## config.mk

```make
export PLATFORM = ihp-sg13g2
export DESIGN_NAME = ex_stage_flat
export DESIGN_NICKNAME = d
export VERILOG_FILES = /design/src/rtl/ex_stage_pkg.sv /design/src/rtl/ex_stage_if.sv /design/src/rtl/ex_stage_divu_iter.sv /design/src/rtl/ex_stage.sv /design/src/flat_wrapper.sv
export SDC_FILE = /design/constraint.sdc
export NUM_CORES = 2
export LEC_CHECK = 0
export BUFFER_PORTS_ARGS = -buffer_cell sg13g2_buf_2
export CAP_MARGIN = 20
export CORE_ASPECT_RATIO = 1.25
export CORE_MARGIN = 20
export CORE_UTILIZATION = 50
export DETAILED_ROUTE_END_ITERATION = 10
export GPL_TIMING_DRIVEN = 0
export PLACE_DENSITY = 0.68
export SETUP_SLACK_MARGIN = 0.1
export SKIP_CTS_REPAIR_TIMING = 1
export SYNTH_ARGS = -nofsm -noshare
export SYNTH_HDL_FRONTEND = slang
export SYNTH_SLANG_ARGS = --single-unit
```

## constraint.sdc

```tcl
create_clock -name clk -period 6.5 [get_ports clk]
set_input_delay 1.3 -clock clk [delete_from_list [all_inputs] [get_ports clk]]
set_output_delay 1.3 -clock clk [all_outputs]
set_load 0.01 [all_outputs]
```

## src/rtl/ex_stage_pkg.sv

```systemverilog
// ex_stage_pkg: widths, ALU opcodes, FSM state encoding, the EX/MEM slot
// record and the single-cycle ALU evaluation shared by the execute stage and
// the decode stage.
package ex_stage_pkg;

  localparam int REGADDR_WIDTH = 5;
  localparam int ALU_OPT_WIDTH = 4;

  typedef enum logic [ALU_OPT_WIDTH-1:0] {
    ALU_ADD  = 4'd0,
    ALU_SUB  = 4'd1,
    ALU_AND  = 4'd2,
    ALU_OR   = 4'd3,
    ALU_XOR  = 4'd4,
    ALU_NOR  = 4'd5,
    ALU_SLL  = 4'd6,
    ALU_SRL  = 4'd7,
    ALU_SRA  = 4'd8,
    ALU_SLT  = 4'd9,
    ALU_SLTU = 4'd10,
    ALU_LUI  = 4'd11,
    ALU_MUL  = 4'd12,
    ALU_DIVU = 4'd13,
    ALU_REMU = 4'd14,
    ALU_PASS = 4'd15
  } alu_opt_e;

  typedef enum logic [1:0] {
    ST_IDLE = 2'd0,
    ST_RUN  = 2'd1,
    ST_DONE = 2'd2
  } ex_state_e;

  // Contents of the EX/MEM pipeline register.
  typedef struct packed {
    logic                     valid;
    logic [31:0]              alu_result;
    logic [REGADDR_WIDTH-1:0] wb_reg_addr;
    logic                     wb_from_alu;
    logic                     mem_read;
    logic                     mem_write;
    logic [31:0]              mem_wdata;
  } ex2mem_slot_t;

  function automatic logic is_div_op(input logic [ALU_OPT_WIDTH-1:0] opt);
    return (opt == ALU_DIVU) || (opt == ALU_REMU);
  endfunction

  // Single-cycle operations; DIVU/REMU are produced by the iterative divider.
  function automatic logic [31:0] alu_eval(input logic [ALU_OPT_WIDTH-1:0] opt,
                                           input logic [31:0] o1,
                                           input logic [31:0] o2);
    logic [31:0] res;
    res = '0;
    case (alu_opt_e'(opt))
      ALU_ADD:  res = o1 + o2;
      ALU_SUB:  res = o1 - o2;
      ALU_AND:  res = o1 & o2;
      ALU_OR:   res = o1 | o2;
      ALU_XOR:  res = o1 ^ o2;
      ALU_NOR:  res = ~(o1 | o2);
      ALU_SLL:  res = o2 << o1[4:0];
      ALU_SRL:  res = o2 >> o1[4:0];
      ALU_SRA:  res = $unsigned($signed(o2) >>> o1[4:0]);
      ALU_SLT:  res = {31'd0, $signed(o1) < $signed(o2)};
      ALU_SLTU: res = {31'd0, o1 < o2};
      ALU_LUI:  res = {o2[15:0], 16'h0000};
      ALU_MUL:  res = o1 * o2;
      ALU_PASS: res = o2;
      default:  res = '0;
    endcase
    return res;
  endfunction

endpackage

```

## src/rtl/ex_stage_if.sv

```systemverilog
// ex_stage_if: ID/EX -> EX -> MEM signal bundle of the execute stage.
//   id2ex_*   : forwarded operands and side-band fields from ID/EX
//   mem_stall : MEM cannot accept, EX/MEM must hold
//   ex_stall  : upstream must hold its id2ex_* fields (combinational)
//   ex2mem_*  : EX/MEM register contents, also fed back to forwarding
// master = pipeline around the stage, slave = ex_stage.
interface ex_stage_if;
  import ex_stage_pkg::*;

  logic                     id2ex_valid;
  logic [ALU_OPT_WIDTH-1:0] id2ex_alu_opt;
  logic [31:0]              id2ex_opr1;
  logic [31:0]              id2ex_opr2;
  logic [REGADDR_WIDTH-1:0] id2ex_wb_reg_addr;
  logic                     id2ex_wb_from_alu;
  logic                     id2ex_mem_read;
  logic                     id2ex_mem_write;
  logic [31:0]              id2ex_mem_wdata;
  logic                     mem_stall;
  logic                     ex_stall;
  logic                     ex2mem_valid;
  logic [31:0]              ex2mem_alu_result;
  logic [REGADDR_WIDTH-1:0] ex2mem_wb_reg_addr;
  logic                     ex2mem_wb_from_alu;
  logic                     ex2mem_mem_read;
  logic                     ex2mem_mem_write;
  logic [31:0]              ex2mem_mem_wdata;

  modport master (
    output id2ex_valid, id2ex_alu_opt, id2ex_opr1, id2ex_opr2,
           id2ex_wb_reg_addr, id2ex_wb_from_alu, id2ex_mem_read,
           id2ex_mem_write, id2ex_mem_wdata, mem_stall,
    input  ex_stall, ex2mem_valid, ex2mem_alu_result, ex2mem_wb_reg_addr,
           ex2mem_wb_from_alu, ex2mem_mem_read, ex2mem_mem_write,
           ex2mem_mem_wdata
  );

  modport slave (
    input  id2ex_valid, id2ex_alu_opt, id2ex_opr1, id2ex_opr2,
           id2ex_wb_reg_addr, id2ex_wb_from_alu, id2ex_mem_read,
           id2ex_mem_write, id2ex_mem_wdata, mem_stall,
    output ex_stall, ex2mem_valid, ex2mem_alu_result, ex2mem_wb_reg_addr,
           ex2mem_wb_from_alu, ex2mem_mem_read, ex2mem_mem_write,
           ex2mem_mem_wdata
  );
endinterface

```

## src/rtl/ex_stage_divu_iter.sv

```systemverilog
// divu_iter: 32-step restoring unsigned divider.
//   start            : latch dividend/divisor, clear cnt, begin iterating
//   busy             : iterations in progress
//   last             : busy and cnt==31; the current edge performs step 32
//   cnt              : number of steps done
//   quo/rem          : registered quotient/remainder (final once !busy)
//   step_quo/step_rem: values the current step writes; at `last` they are
//                      the final result, available one edge early
module divu_iter (
  input  logic        clk,
  input  logic        rst,
  input  logic        start,
  input  logic [31:0] dividend,
  input  logic [31:0] divisor,
  output logic        busy,
  output logic        last,
  output logic [4:0]  cnt,
  output logic [31:0] quo,
  output logic [31:0] rem,
  output logic [31:0] step_quo,
  output logic [31:0] step_rem
);

  logic [31:0] divisor_q;
  logic [32:0] partial;

  // Shift {rem,quo} left by one; the partial remainder needs a 33rd bit
  // because rem < divisor can still exceed 2^31 before shifting.
  // A zero divisor always subtracts, giving quo=all ones and rem=dividend.
  always_comb begin
    // NOTE: assign defaults first so no path through the block leaves a
    // variable unassigned, which would infer a latch.
    partial  = {rem, quo[31]};
    step_quo = {quo[30:0], 1'b0};
    step_rem = partial[31:0];
    if (partial >= {1'b0, divisor_q}) begin
      step_rem = 32'(partial - {1'b0, divisor_q});
      step_quo = {quo[30:0], 1'b1};
    end
  end

  assign last = busy && (cnt == 5'd31);

  always_ff @(posedge clk) begin
    // NOTE: the datapath registers are reset as well, so a reset mid-division
    // leaves no stale quotient/remainder behind; they are few flops.
    if (rst) begin
      busy      <= 1'b0;
      cnt       <= '0;
      quo       <= '0;
      rem       <= '0;
      divisor_q <= '0;
    end else if (start) begin
      busy      <= 1'b1;
      cnt       <= '0;
      quo       <= dividend;
      rem       <= '0;
      divisor_q <= divisor;
    end else if (busy) begin
      quo <= step_quo;
      rem <= step_rem;
      cnt <= cnt + 5'd1;
      if (cnt == 5'd31) busy <= 1'b0;
    end
  end

endmodule

```

## src/rtl/ex_stage.sv

```systemverilog
// ex_stage: execute stage of the five-stage pipeline.
//   clk, rst : clock, synchronous active-high reset
//   bus      : ex_stage_if.slave -- id2ex_* operands/side-band in,
//              mem_stall in, ex_stall out, ex2mem_* EX/MEM register out
// Single-cycle ALU ops land in EX/MEM one edge after acceptance. DIVU/REMU
// run on divu_iter for 32 edges while ex_stall holds upstream; the result
// is loaded on the 33rd edge, or later from DONE if MEM was stalling.
module ex_stage
  import ex_stage_pkg::*;
(
  input  logic        clk,
  input  logic        rst,
  ex_stage_if.slave   bus
);

  ex_state_e    state;
  ex2mem_slot_t slot_q;
  ex2mem_slot_t slot_next;
  logic         load_slot;
  logic         div_start;
  logic         div_op;

  // Side-band fields of the divide in flight.
  logic                     div_is_rem;
  logic [REGADDR_WIDTH-1:0] div_wb_reg_addr;
  logic                     div_wb_from_alu;
  logic                     div_mem_read;
  logic                     div_mem_write;
  logic [31:0]              div_mem_wdata;

  logic        div_busy;
  logic        div_last;
  logic [4:0]  div_cnt;
  logic [31:0] div_quo;
  logic [31:0] div_rem;
  logic [31:0] div_step_quo;
  logic [31:0] div_step_rem;
  logic [31:0] div_result;

  assign div_op = is_div_op(bus.id2ex_alu_opt);

  divu_iter u_divu_iter (
    .clk      (clk),
    .rst      (rst),
    .start    (div_start),
    .dividend (bus.id2ex_opr1),
    .divisor  (bus.id2ex_opr2),
    .busy     (div_busy),
    .last     (div_last),
    .cnt      (div_cnt),
    .quo      (div_quo),
    .rem      (div_rem),
    .step_quo (div_step_quo),
    .step_rem (div_step_rem)
  );

  // In RUN the final step is still being computed, so take the step output;
  // in DONE the divider registers already hold the result.
  always_comb begin
    if (state == ST_RUN) div_result = div_is_rem ? div_step_rem : div_quo_sel(div_step_quo);
    else                 div_result = div_is_rem ? div_rem : div_quo_sel(div_quo);
  end

  function automatic logic [31:0] div_quo_sel(input logic [31:0] q);
    return q;
  endfunction

  assign bus.ex_stall = bus.mem_stall
                      || (state == ST_IDLE && bus.id2ex_valid && div_op)
                      || (state == ST_RUN  && div_cnt != 5'd31)
                      || (state == ST_DONE && bus.mem_stall);

  // Next EX/MEM contents. The default is a bubble; result and store data
  // keep their old value since nothing downstream uses them when invalid.
  always_comb begin
    slot_next             = slot_q;
    slot_next.valid       = 1'b0;
    slot_next.wb_reg_addr = '0;
    slot_next.wb_from_alu = 1'b0;
    slot_next.mem_read    = 1'b0;
    slot_next.mem_write   = 1'b0;
    load_slot             = 1'b0;
    div_start             = 1'b0;
    case (state)
      ST_IDLE: begin
        if (!bus.mem_stall) begin
          load_slot = 1'b1;
          if (bus.id2ex_valid && div_op) begin
            div_start = 1'b1;
          end else if (bus.id2ex_valid) begin
            slot_next.valid       = 1'b1;
            slot_next.alu_result  = alu_eval(bus.id2ex_alu_opt, bus.id2ex_opr1,
                                             bus.id2ex_opr2);
            slot_next.wb_reg_addr = bus.id2ex_wb_reg_addr;
            slot_next.wb_from_alu = bus.id2ex_wb_from_alu;
            slot_next.mem_read    = bus.id2ex_mem_read;
            slot_next.mem_write   = bus.id2ex_mem_write;
            slot_next.mem_wdata   = bus.id2ex_mem_wdata;
          end
        end
      end
      ST_RUN, ST_DONE: begin
        if (!bus.mem_stall) begin
          load_slot = 1'b1;
          if (state == ST_DONE || div_last) begin
            slot_next.valid       = 1'b1;
            slot_next.alu_result  = div_result;
            slot_next.wb_reg_addr = div_wb_reg_addr;
            slot_next.wb_from_alu = div_wb_from_alu;
            slot_next.mem_read    = div_mem_read;
            slot_next.mem_write   = div_mem_write;
            slot_next.mem_wdata   = div_mem_wdata;
          end
        end
      end
      default: ;
    endcase
  end

  always_ff @(posedge clk) begin
    // NOTE: state is written with non-blocking assignments so every flop
    // samples the pre-edge values, independent of statement order.
    if (rst) begin
      state           <= ST_IDLE;
      slot_q          <= '0;
      div_is_rem      <= 1'b0;
      div_wb_reg_addr <= '0;
      div_wb_from_alu <= 1'b0;
      div_mem_read    <= 1'b0;
      div_mem_write   <= 1'b0;
      div_mem_wdata   <= '0;
    end else begin
      if (load_slot) slot_q <= slot_next;
      case (state)
        ST_IDLE: begin
          if (div_start) begin
            state           <= ST_RUN;
            div_is_rem      <= (bus.id2ex_alu_opt == ALU_REMU);
            div_wb_reg_addr <= bus.id2ex_wb_reg_addr;
            div_wb_from_alu <= bus.id2ex_wb_from_alu;
            div_mem_read    <= bus.id2ex_mem_read;
            div_mem_write   <= bus.id2ex_mem_write;
            div_mem_wdata   <= bus.id2ex_mem_wdata;
          end
        end
        ST_RUN: begin
          if (div_last) state <= bus.mem_stall ? ST_DONE : ST_IDLE;
        end
        ST_DONE: begin
          if (!bus.mem_stall) state <= ST_IDLE;
        end
        default: state <= ST_IDLE;
      endcase
    end
  end

  assign bus.ex2mem_valid       = slot_q.valid;
  assign bus.ex2mem_alu_result  = slot_q.alu_result;
  assign bus.ex2mem_wb_reg_addr = slot_q.wb_reg_addr;
  assign bus.ex2mem_wb_from_alu = slot_q.wb_from_alu;
  assign bus.ex2mem_mem_read    = slot_q.mem_read;
  assign bus.ex2mem_mem_write   = slot_q.mem_write;
  assign bus.ex2mem_mem_wdata   = slot_q.mem_wdata;

  logic unused_div_busy;
  assign unused_div_busy = div_busy;

endmodule

```

## src/flat_wrapper.sv

```systemverilog
// flat-port wrapper written by rule: the top's interface ports become plain ports
module ex_stage_flat import ex_stage_pkg::*;
  (clk, rst, bus_id2ex_valid, bus_id2ex_alu_opt, bus_id2ex_opr1, bus_id2ex_opr2, bus_id2ex_wb_reg_addr, bus_id2ex_wb_from_alu, bus_id2ex_mem_read, bus_id2ex_mem_write, bus_id2ex_mem_wdata, bus_mem_stall, bus_ex_stall, bus_ex2mem_valid, bus_ex2mem_alu_result, bus_ex2mem_wb_reg_addr, bus_ex2mem_wb_from_alu, bus_ex2mem_mem_read, bus_ex2mem_mem_write, bus_ex2mem_mem_wdata);
  ex_stage_if bus_i ();
  input  logic clk;
  input  logic rst;
  input wire logic [$bits(bus_i.id2ex_valid)-1:0] bus_id2ex_valid;
  input wire logic [$bits(bus_i.id2ex_alu_opt)-1:0] bus_id2ex_alu_opt;
  input wire logic [$bits(bus_i.id2ex_opr1)-1:0] bus_id2ex_opr1;
  input wire logic [$bits(bus_i.id2ex_opr2)-1:0] bus_id2ex_opr2;
  input wire logic [$bits(bus_i.id2ex_wb_reg_addr)-1:0] bus_id2ex_wb_reg_addr;
  input wire logic [$bits(bus_i.id2ex_wb_from_alu)-1:0] bus_id2ex_wb_from_alu;
  input wire logic [$bits(bus_i.id2ex_mem_read)-1:0] bus_id2ex_mem_read;
  input wire logic [$bits(bus_i.id2ex_mem_write)-1:0] bus_id2ex_mem_write;
  input wire logic [$bits(bus_i.id2ex_mem_wdata)-1:0] bus_id2ex_mem_wdata;
  input wire logic [$bits(bus_i.mem_stall)-1:0] bus_mem_stall;
  output wire logic [$bits(bus_i.ex_stall)-1:0] bus_ex_stall;
  output wire logic [$bits(bus_i.ex2mem_valid)-1:0] bus_ex2mem_valid;
  output wire logic [$bits(bus_i.ex2mem_alu_result)-1:0] bus_ex2mem_alu_result;
  output wire logic [$bits(bus_i.ex2mem_wb_reg_addr)-1:0] bus_ex2mem_wb_reg_addr;
  output wire logic [$bits(bus_i.ex2mem_wb_from_alu)-1:0] bus_ex2mem_wb_from_alu;
  output wire logic [$bits(bus_i.ex2mem_mem_read)-1:0] bus_ex2mem_mem_read;
  output wire logic [$bits(bus_i.ex2mem_mem_write)-1:0] bus_ex2mem_mem_write;
  output wire logic [$bits(bus_i.ex2mem_mem_wdata)-1:0] bus_ex2mem_mem_wdata;
  assign bus_i.id2ex_valid = bus_id2ex_valid;
  assign bus_i.id2ex_alu_opt = bus_id2ex_alu_opt;
  assign bus_i.id2ex_opr1 = bus_id2ex_opr1;
  assign bus_i.id2ex_opr2 = bus_id2ex_opr2;
  assign bus_i.id2ex_wb_reg_addr = bus_id2ex_wb_reg_addr;
  assign bus_i.id2ex_wb_from_alu = bus_id2ex_wb_from_alu;
  assign bus_i.id2ex_mem_read = bus_id2ex_mem_read;
  assign bus_i.id2ex_mem_write = bus_id2ex_mem_write;
  assign bus_i.id2ex_mem_wdata = bus_id2ex_mem_wdata;
  assign bus_i.mem_stall = bus_mem_stall;
  assign bus_ex_stall = bus_i.ex_stall;
  assign bus_ex2mem_valid = bus_i.ex2mem_valid;
  assign bus_ex2mem_alu_result = bus_i.ex2mem_alu_result;
  assign bus_ex2mem_wb_reg_addr = bus_i.ex2mem_wb_reg_addr;
  assign bus_ex2mem_wb_from_alu = bus_i.ex2mem_wb_from_alu;
  assign bus_ex2mem_mem_read = bus_i.ex2mem_mem_read;
  assign bus_ex2mem_mem_write = bus_i.ex2mem_mem_write;
  assign bus_ex2mem_mem_wdata = bus_i.ex2mem_mem_wdata;
  ex_stage u_core (.clk(clk), .rst(rst), .bus(bus_i));
endmodule
```

== Yosys cells after proc, flatten, opt, wreduce, memory -nomap -nowiden ==
Index checks and enable logic that the tools add are counted.
Widths: inputs -> output; s select.

* Word-level logic and storage cells: 109
* Flip-flop bits (word level): 218
* Output and inout bits: 74

* Shifts and indexed selects: 3
* Muxes and demuxes: 27
* Add/subtract/negate cells: 4
* Equal/unequal tests: 27
* Bitwise operators: 4
* Reduce and logical (&&, ||, !) cells: 21
* $lt $le $gt $ge: 3
* $mul: 1

{| class="wikitable"
|+ Operators with widths
! operator !! number
|-
| $pmux 32 s14 || 1
|-
| $mux 73 || 5
|-
| $mux 32 || 6
|-
| $pmux 73 s2 || 1
|-
| $lt 32x32->1 || 2
|-
| $sub 32x32->32 || 2
|-
| $ge 33x32->1 || 1
|-
| $add 32x32->32 || 1
|-
| $and 32x32->32 || 1
|-
| $eq 4x4->1 const B || 8
|-
| $mul 32x32->32 || 1
|-
| $not 32->32 || 1
|-
| $or 32x32->32 || 1
|-
| $shl 32x5->32 || 1
|-
| $shr 32x5->32 || 1
|-
| $sshr 32x5->32 || 1
|-
| $xor 32x32->32 || 1
|-
| $eq 4x3->1 const B || 4
|-
| $ne 2x2->1 const B || 5
|-
| $mux 1 || 9
|-
| $eq 4x2->1 const B || 2
|-
| $mux 2 || 4
|-
| $reduce_and 7->1 || 1
|-
| $logic_and 1x1->1 || 6
|-
| other kinds (16) || 24
|}

== Longest topological paths before layout ==
* Depth after elaboration: 8
* Depth in mapped cells: 35

== Modules after synthesis ==
From an unflattened synthesis, not the netlist that was laid out.

* Cell total of the unflattened synthesis: 6816
* Area total of the unflattened synthesis: 78856.6 um^2

{| class="wikitable"
|+ By module, submodules not included
! module !! cells each !! times used !! area an instance (um^2)
|-
| ex_stage || 5812 || 1 || 65237.8
|-
| divu_iter || 1004 || 1 || 13618.8
|}

== Worst setup path before layout ==
No wires, ideal clock.

* Kind: input -> register
* Start point: in bus_id2ex_opr1[2]
* End point: reg u_core.slot_q, in the netlist u_core.bus.ex2mem_alu_result[30]
* Slack: 1503 ps
* Required time: 6377 ps
* Buffers on the path: 8
* Arrival time: 4875 ps
* Stages on the path: 31
* Path through: buf_8 -> buf_16 -> buf_8 -> a22oi_1 -> o21ai_1 -> xnor2_1 -> xnor2_1 -> buf_2 -> and3_1 -> buf_1 -> nor4_1 -> nor4_2 -> mux2_1 -> o21ai_1 -> buf_1 -> and4_1 -> buf_2 -> or2_1 -> xnor2_1 -> xor2_1 -> xor2_1 -> nand3b_1 -> or4_1 -> buf_4 -> a221oi_1 -> nor3_2 -> nand2b_2 -> mux2_1 -> nand4_1 -> a22oi_1 -> o21ai_1

* Word-level cells in the longest chain between the ends: 6
* Elaborated cells between the ends (all ways): 11
* Classes of those cells: 2 x add/sub; 1 x mul; 3 x shift; 5 x mux

{| class="wikitable"
|+ Ends and longest elaborated chain
! element !! line !! RTL
|-
| start: declaration || flat_wrapper.sv:9 || <nowiki>input wire logic [$bits(bus_i.id2ex_opr1)-1:0] bus_id2ex_opr1;</nowiki>
|-
| $mul 32x32->32 (tied with other cells) || ex_stage_pkg.sv:68 || <nowiki>ALU_MUL: res = o1 * o2;</nowiki>
|-
| $pmux 32 s14 * || ex_stage_pkg.sv:55 || <nowiki>case (alu_opt_e'(opt))</nowiki>
|-
| $mux 73 * || ex_stage.sv:90 || <nowiki>end else if (bus.id2ex_valid) begin</nowiki>
|-
| $mux 73 * || ex_stage.sv:88 || <nowiki>if (bus.id2ex_valid && div_op) begin</nowiki>
|-
| $mux 73 * || ex_stage.sv:86 || <nowiki>if (!bus.mem_stall) begin</nowiki>
|-
| $pmux 73 s2 * || ex_stage.sv:84 || <nowiki>case (state)</nowiki>
|-
| end signal: assignment || ex_stage.sv:133 || <nowiki>if (load_slot) slot_q <= slot_next;</nowiki>
|-
| end: declaration || ex_stage.sv:17 || <nowiki>ex2mem_slot_t slot_q;</nowiki>
|}

Mark *: on every way between the ends. The rest lies on a longest branch, timed or not. The select of a mux whose other input is x is not followed.
A chain may end at the register's enable or synchronous reset.

== Worst setup path in the final report ==
* Start point: in bus_id2ex_opr2[7]
* End point: reg u_core.slot_q, in the netlist u_core.bus.ex2mem_alu_result[28]

* Word-level cells in the longest chain between the ends: 6
* Elaborated cells between the ends (all ways): 11
* Classes of those cells: 2 x add/sub; 1 x mul; 3 x shift; 5 x mux

{| class="wikitable"
|+ Ends and longest elaborated chain
! element !! line !! RTL
|-
| start: declaration || flat_wrapper.sv:10 || <nowiki>input wire logic [$bits(bus_i.id2ex_opr2)-1:0] bus_id2ex_opr2;</nowiki>
|-
| $mul 32x32->32 (tied with other cells) || ex_stage_pkg.sv:68 ||
|-
| $pmux 32 s14 * || ex_stage_pkg.sv:55 ||
|-
| $mux 73 * || ex_stage.sv:90 ||
|-
| $mux 73 * || ex_stage.sv:88 ||
|-
| $mux 73 * || ex_stage.sv:86 ||
|-
| $pmux 73 s2 * || ex_stage.sv:84 ||
|}

Marks and branches as above.

==> metrics.yaml <==
grt.total_usage_pct: 17.6
place_ws_ps: -1860
drt-pass1-iter-count: 5
antenna_found_initial: 3
report.final.slew_viol_count: 0
ir_drop_mv: 16.5
yosys.area_share.xor_xnor_pct: 20.4
status: "finished clean"
vias_per_cell: 6.95
cts_max_path_buffers: 3
cts_sinks: 218
relSlewSlack_pct: 74.0
hold_class: "register to register"
crit_type: "input port to register"
finalClockSkew_ps: 12.7
fmax_mhz: 160
cp.required_ps: 6610
syn_inst: 6710
synth_comb_area_leader: "simple AND/OR/NAND/NOR gates"
fin_ws_ps: 260
period_share_pct: 96.0
leakagePower_uw: 4.58
avgSynthCellArea_sq_um: 11.4
wl_per_cell_microns: 35.2
drv_fanout: 0
drt_iter0_drc: 5415
core_sq_um: 152000
hold_viol: 0
cpMaxStageDelayCell: "buf_1"
numCtsBuffers: 33
dieArea_sq_um: 187000
clockRootBuffer: "buf_16"
arrival_ps: 6350
io-pin-count: 186
period_minus_slack_ps: 6240
crit_path_max_incr_delay_ps: 240
routed_wl_microns: 265000
synth_area_leaders: "xnor2_1 15%, dfrbpq_1 14%, nand2_1 11%"
syn_area_sq_um: 76800
path_clk_slew_ps: 30
crit_path_frequent_cell: "xnor2_1"
yosysTopAreaCellShare_pct: 15.3
synth_mux_area_share_pct: 4.83
drive_gt1_share_pct: 6.42
die_w_microns: 391
start_util_pct: 50.4
yosysWarnings: 1
endpoint_kind: "register"
row_count: 115
synth-seq-cells: 218
antennaDiodeCount: 0
grt_pass1_wl_microns: 370000
synth_seq_area_share_pct: 13.9
htree_levels: 2
rsz0062_at_grt: "true"
synth-compound-area-share_pct: 20.5
tap-cell-count: 0
wl_metal4_microns: 53400
gp_congestion: 0.654
fin_nets: 7642
wl_metal3_microns: 96600
grt_max_degree: 9
power.density_nw_per_um2: 204
path_max_fanout: 8
synth.distinct_cells: 38
drt-metal2-wl_microns: 113000
setup_viol: 0
worst_pin_slew_ps: 653
dp_cells: 7458
drv_cap: 0
place.detailed.hpwl_microns: 228000
synthSimpleGateAreaFrac_pct: 29.6
grt_pass1_vias: 46700
fin_cells: 7529
clk_latency_ps: 260
vias: 52300
syn2layout_area_growth_pct: 10.2
die_h_microns: 478
yosys.area.top_type: "xnor2_1"
overflow: 0
numPortBuffers: 122
drc_errors: 0
startpoint_type: "input port"
postRouteAntennaNets: 0
cts_tree: "done"
-- layer usage --
metal	part of all wire, %	up-vias	GRT usage [%]
Metal1	-	24000	-
Metal2	43	24100	42.5
Metal3	36	4001	22.9
Metal4	20	195	7.59
Metal5	0.65	-	0.204
-- final timing paths --
check	from	slack [ps]	endpoint	cells after the start
worst min register to register	u_core.div_wb_reg_addr[3]	290	u_core.bus.ex2mem_wb_reg_addr[3]	2
worst min-delay path	u_core.div_wb_reg_addr[3]	290	u_core.bus.ex2mem_wb_reg_addr[3]	2
worst max register to register	u_core.u_divu_iter.quo[31]	1730	u_core.bus.ex2mem_alu_result[9]	32
worst max-delay path	bus_id2ex_opr2[7]	260	u_core.bus.ex2mem_alu_result[28]	34
-- state kept, by name, summed over array words and instances, names as in the netlist, 5 cells and up --
register and cells:
u_core.bus.ex2mem_alu_result 32, u_core.bus.ex2mem_mem_wdata 32, u_core.bus.ex2mem_wb_reg_addr 5, u_core.div_mem_wdata 32, u_core.div_wb_reg_addr 5, u_core.u_divu_iter.cnt 5
u_core.u_divu_iter.divisor_q 32, u_core.u_divu_iter.quo 32, u_core.u_divu_iter.rem 32
-- cell usage in the layout (no fill, tap or decap), types with 136 or more instances in the layout --
cell type	count
and2_1	152
buf_2	274
mux2_1	173
xnor2_1	808
tiehi	218
buf_1	878
a22oi_1	208
inv_1	136
nor2_1	607
o21ai_1	613
a21oi_1	516
xor2_1	274
dfrbpq_1	218
nand2_1	1154
nor3_1	152
-- kinds of logic (layout without fill, tap and decap cells) --
group | count (synthesis) | in the layout
XOR/XNOR | 1082 | 1082
buffers and inverters | 866 | 1468
multiplexers | 188 | 188
flip-flops | 218 | 218
AND/OR/NAND/NOR | 2776 | 2776
AO/OA/AOI/OAI | 1579 | 1579
other | 1 | 218
-- worst max-delay path: cells and delay by family --
kind / cells / cell delay [ps]
simple gates: 4 / 620
buf+inv: 11 / 1500
compound gates: 10 / 1380
xor+xnor: 9 / 1550
-- layout make-up --
cell class              instances  area, sq um
plain buffers                 729         7490
clock buffers                  34         1540
fillers                      9241        67700
inverters                     137          748
multi-input cells            5625        57900
flip-flops and latches        218        10700
tie cells                     218         1580
repair buffers                568         4630
-- stage by stage --
| step | utilization (%) | hold WS (ps) | total power [uW] | instance area, sq um | TNS (ps) |
|---|---|---|---|---|---|
| floorplan | - | 273 | 11900 | 78400 | 0 |
| global placement | 52.2 | 277 | 15000 | 79500 | 0 |
| detailed placement | 54.1 | 282 | 15300 | 82500 | -29110 |
| CTS | 55.1 | 280 | 16500 | 84000 | -20180 |
| global route | 55.6 | 291 | 18400 | 84600 | 0 |
| finish | 55.6 | 286 | 17300 | 84600 | 0 |
-- Yosys cell counts, drive strengths merged --
cell	n
nand2	1163
a221oi	108
nor2	607
mux4	15
and3	20
and2	152
and4	17
nand4	113
or2	128
a21o	124
tiehi	1
or3	27
xnor2	808
nand2b	127
nand3b	25
mux2	173
o21ai	613
xor2	274
nor2b	97
a21oi	526
nor3	155
inv	137
nand3	106
a22oi	208
nor4	33
dfrbpq	218
buf	729
or4	6
-- power by group --
part | switching, uW | internal [uW] | total [uW]
clock network | 419 | 761 | 1180
registers | 13.0 | 1860 | 1880
logic | 8520 | 5690 | 14200
total | 8950 | 8310 | 17300
No activity file was read; power rests on OpenSTA's default activity.
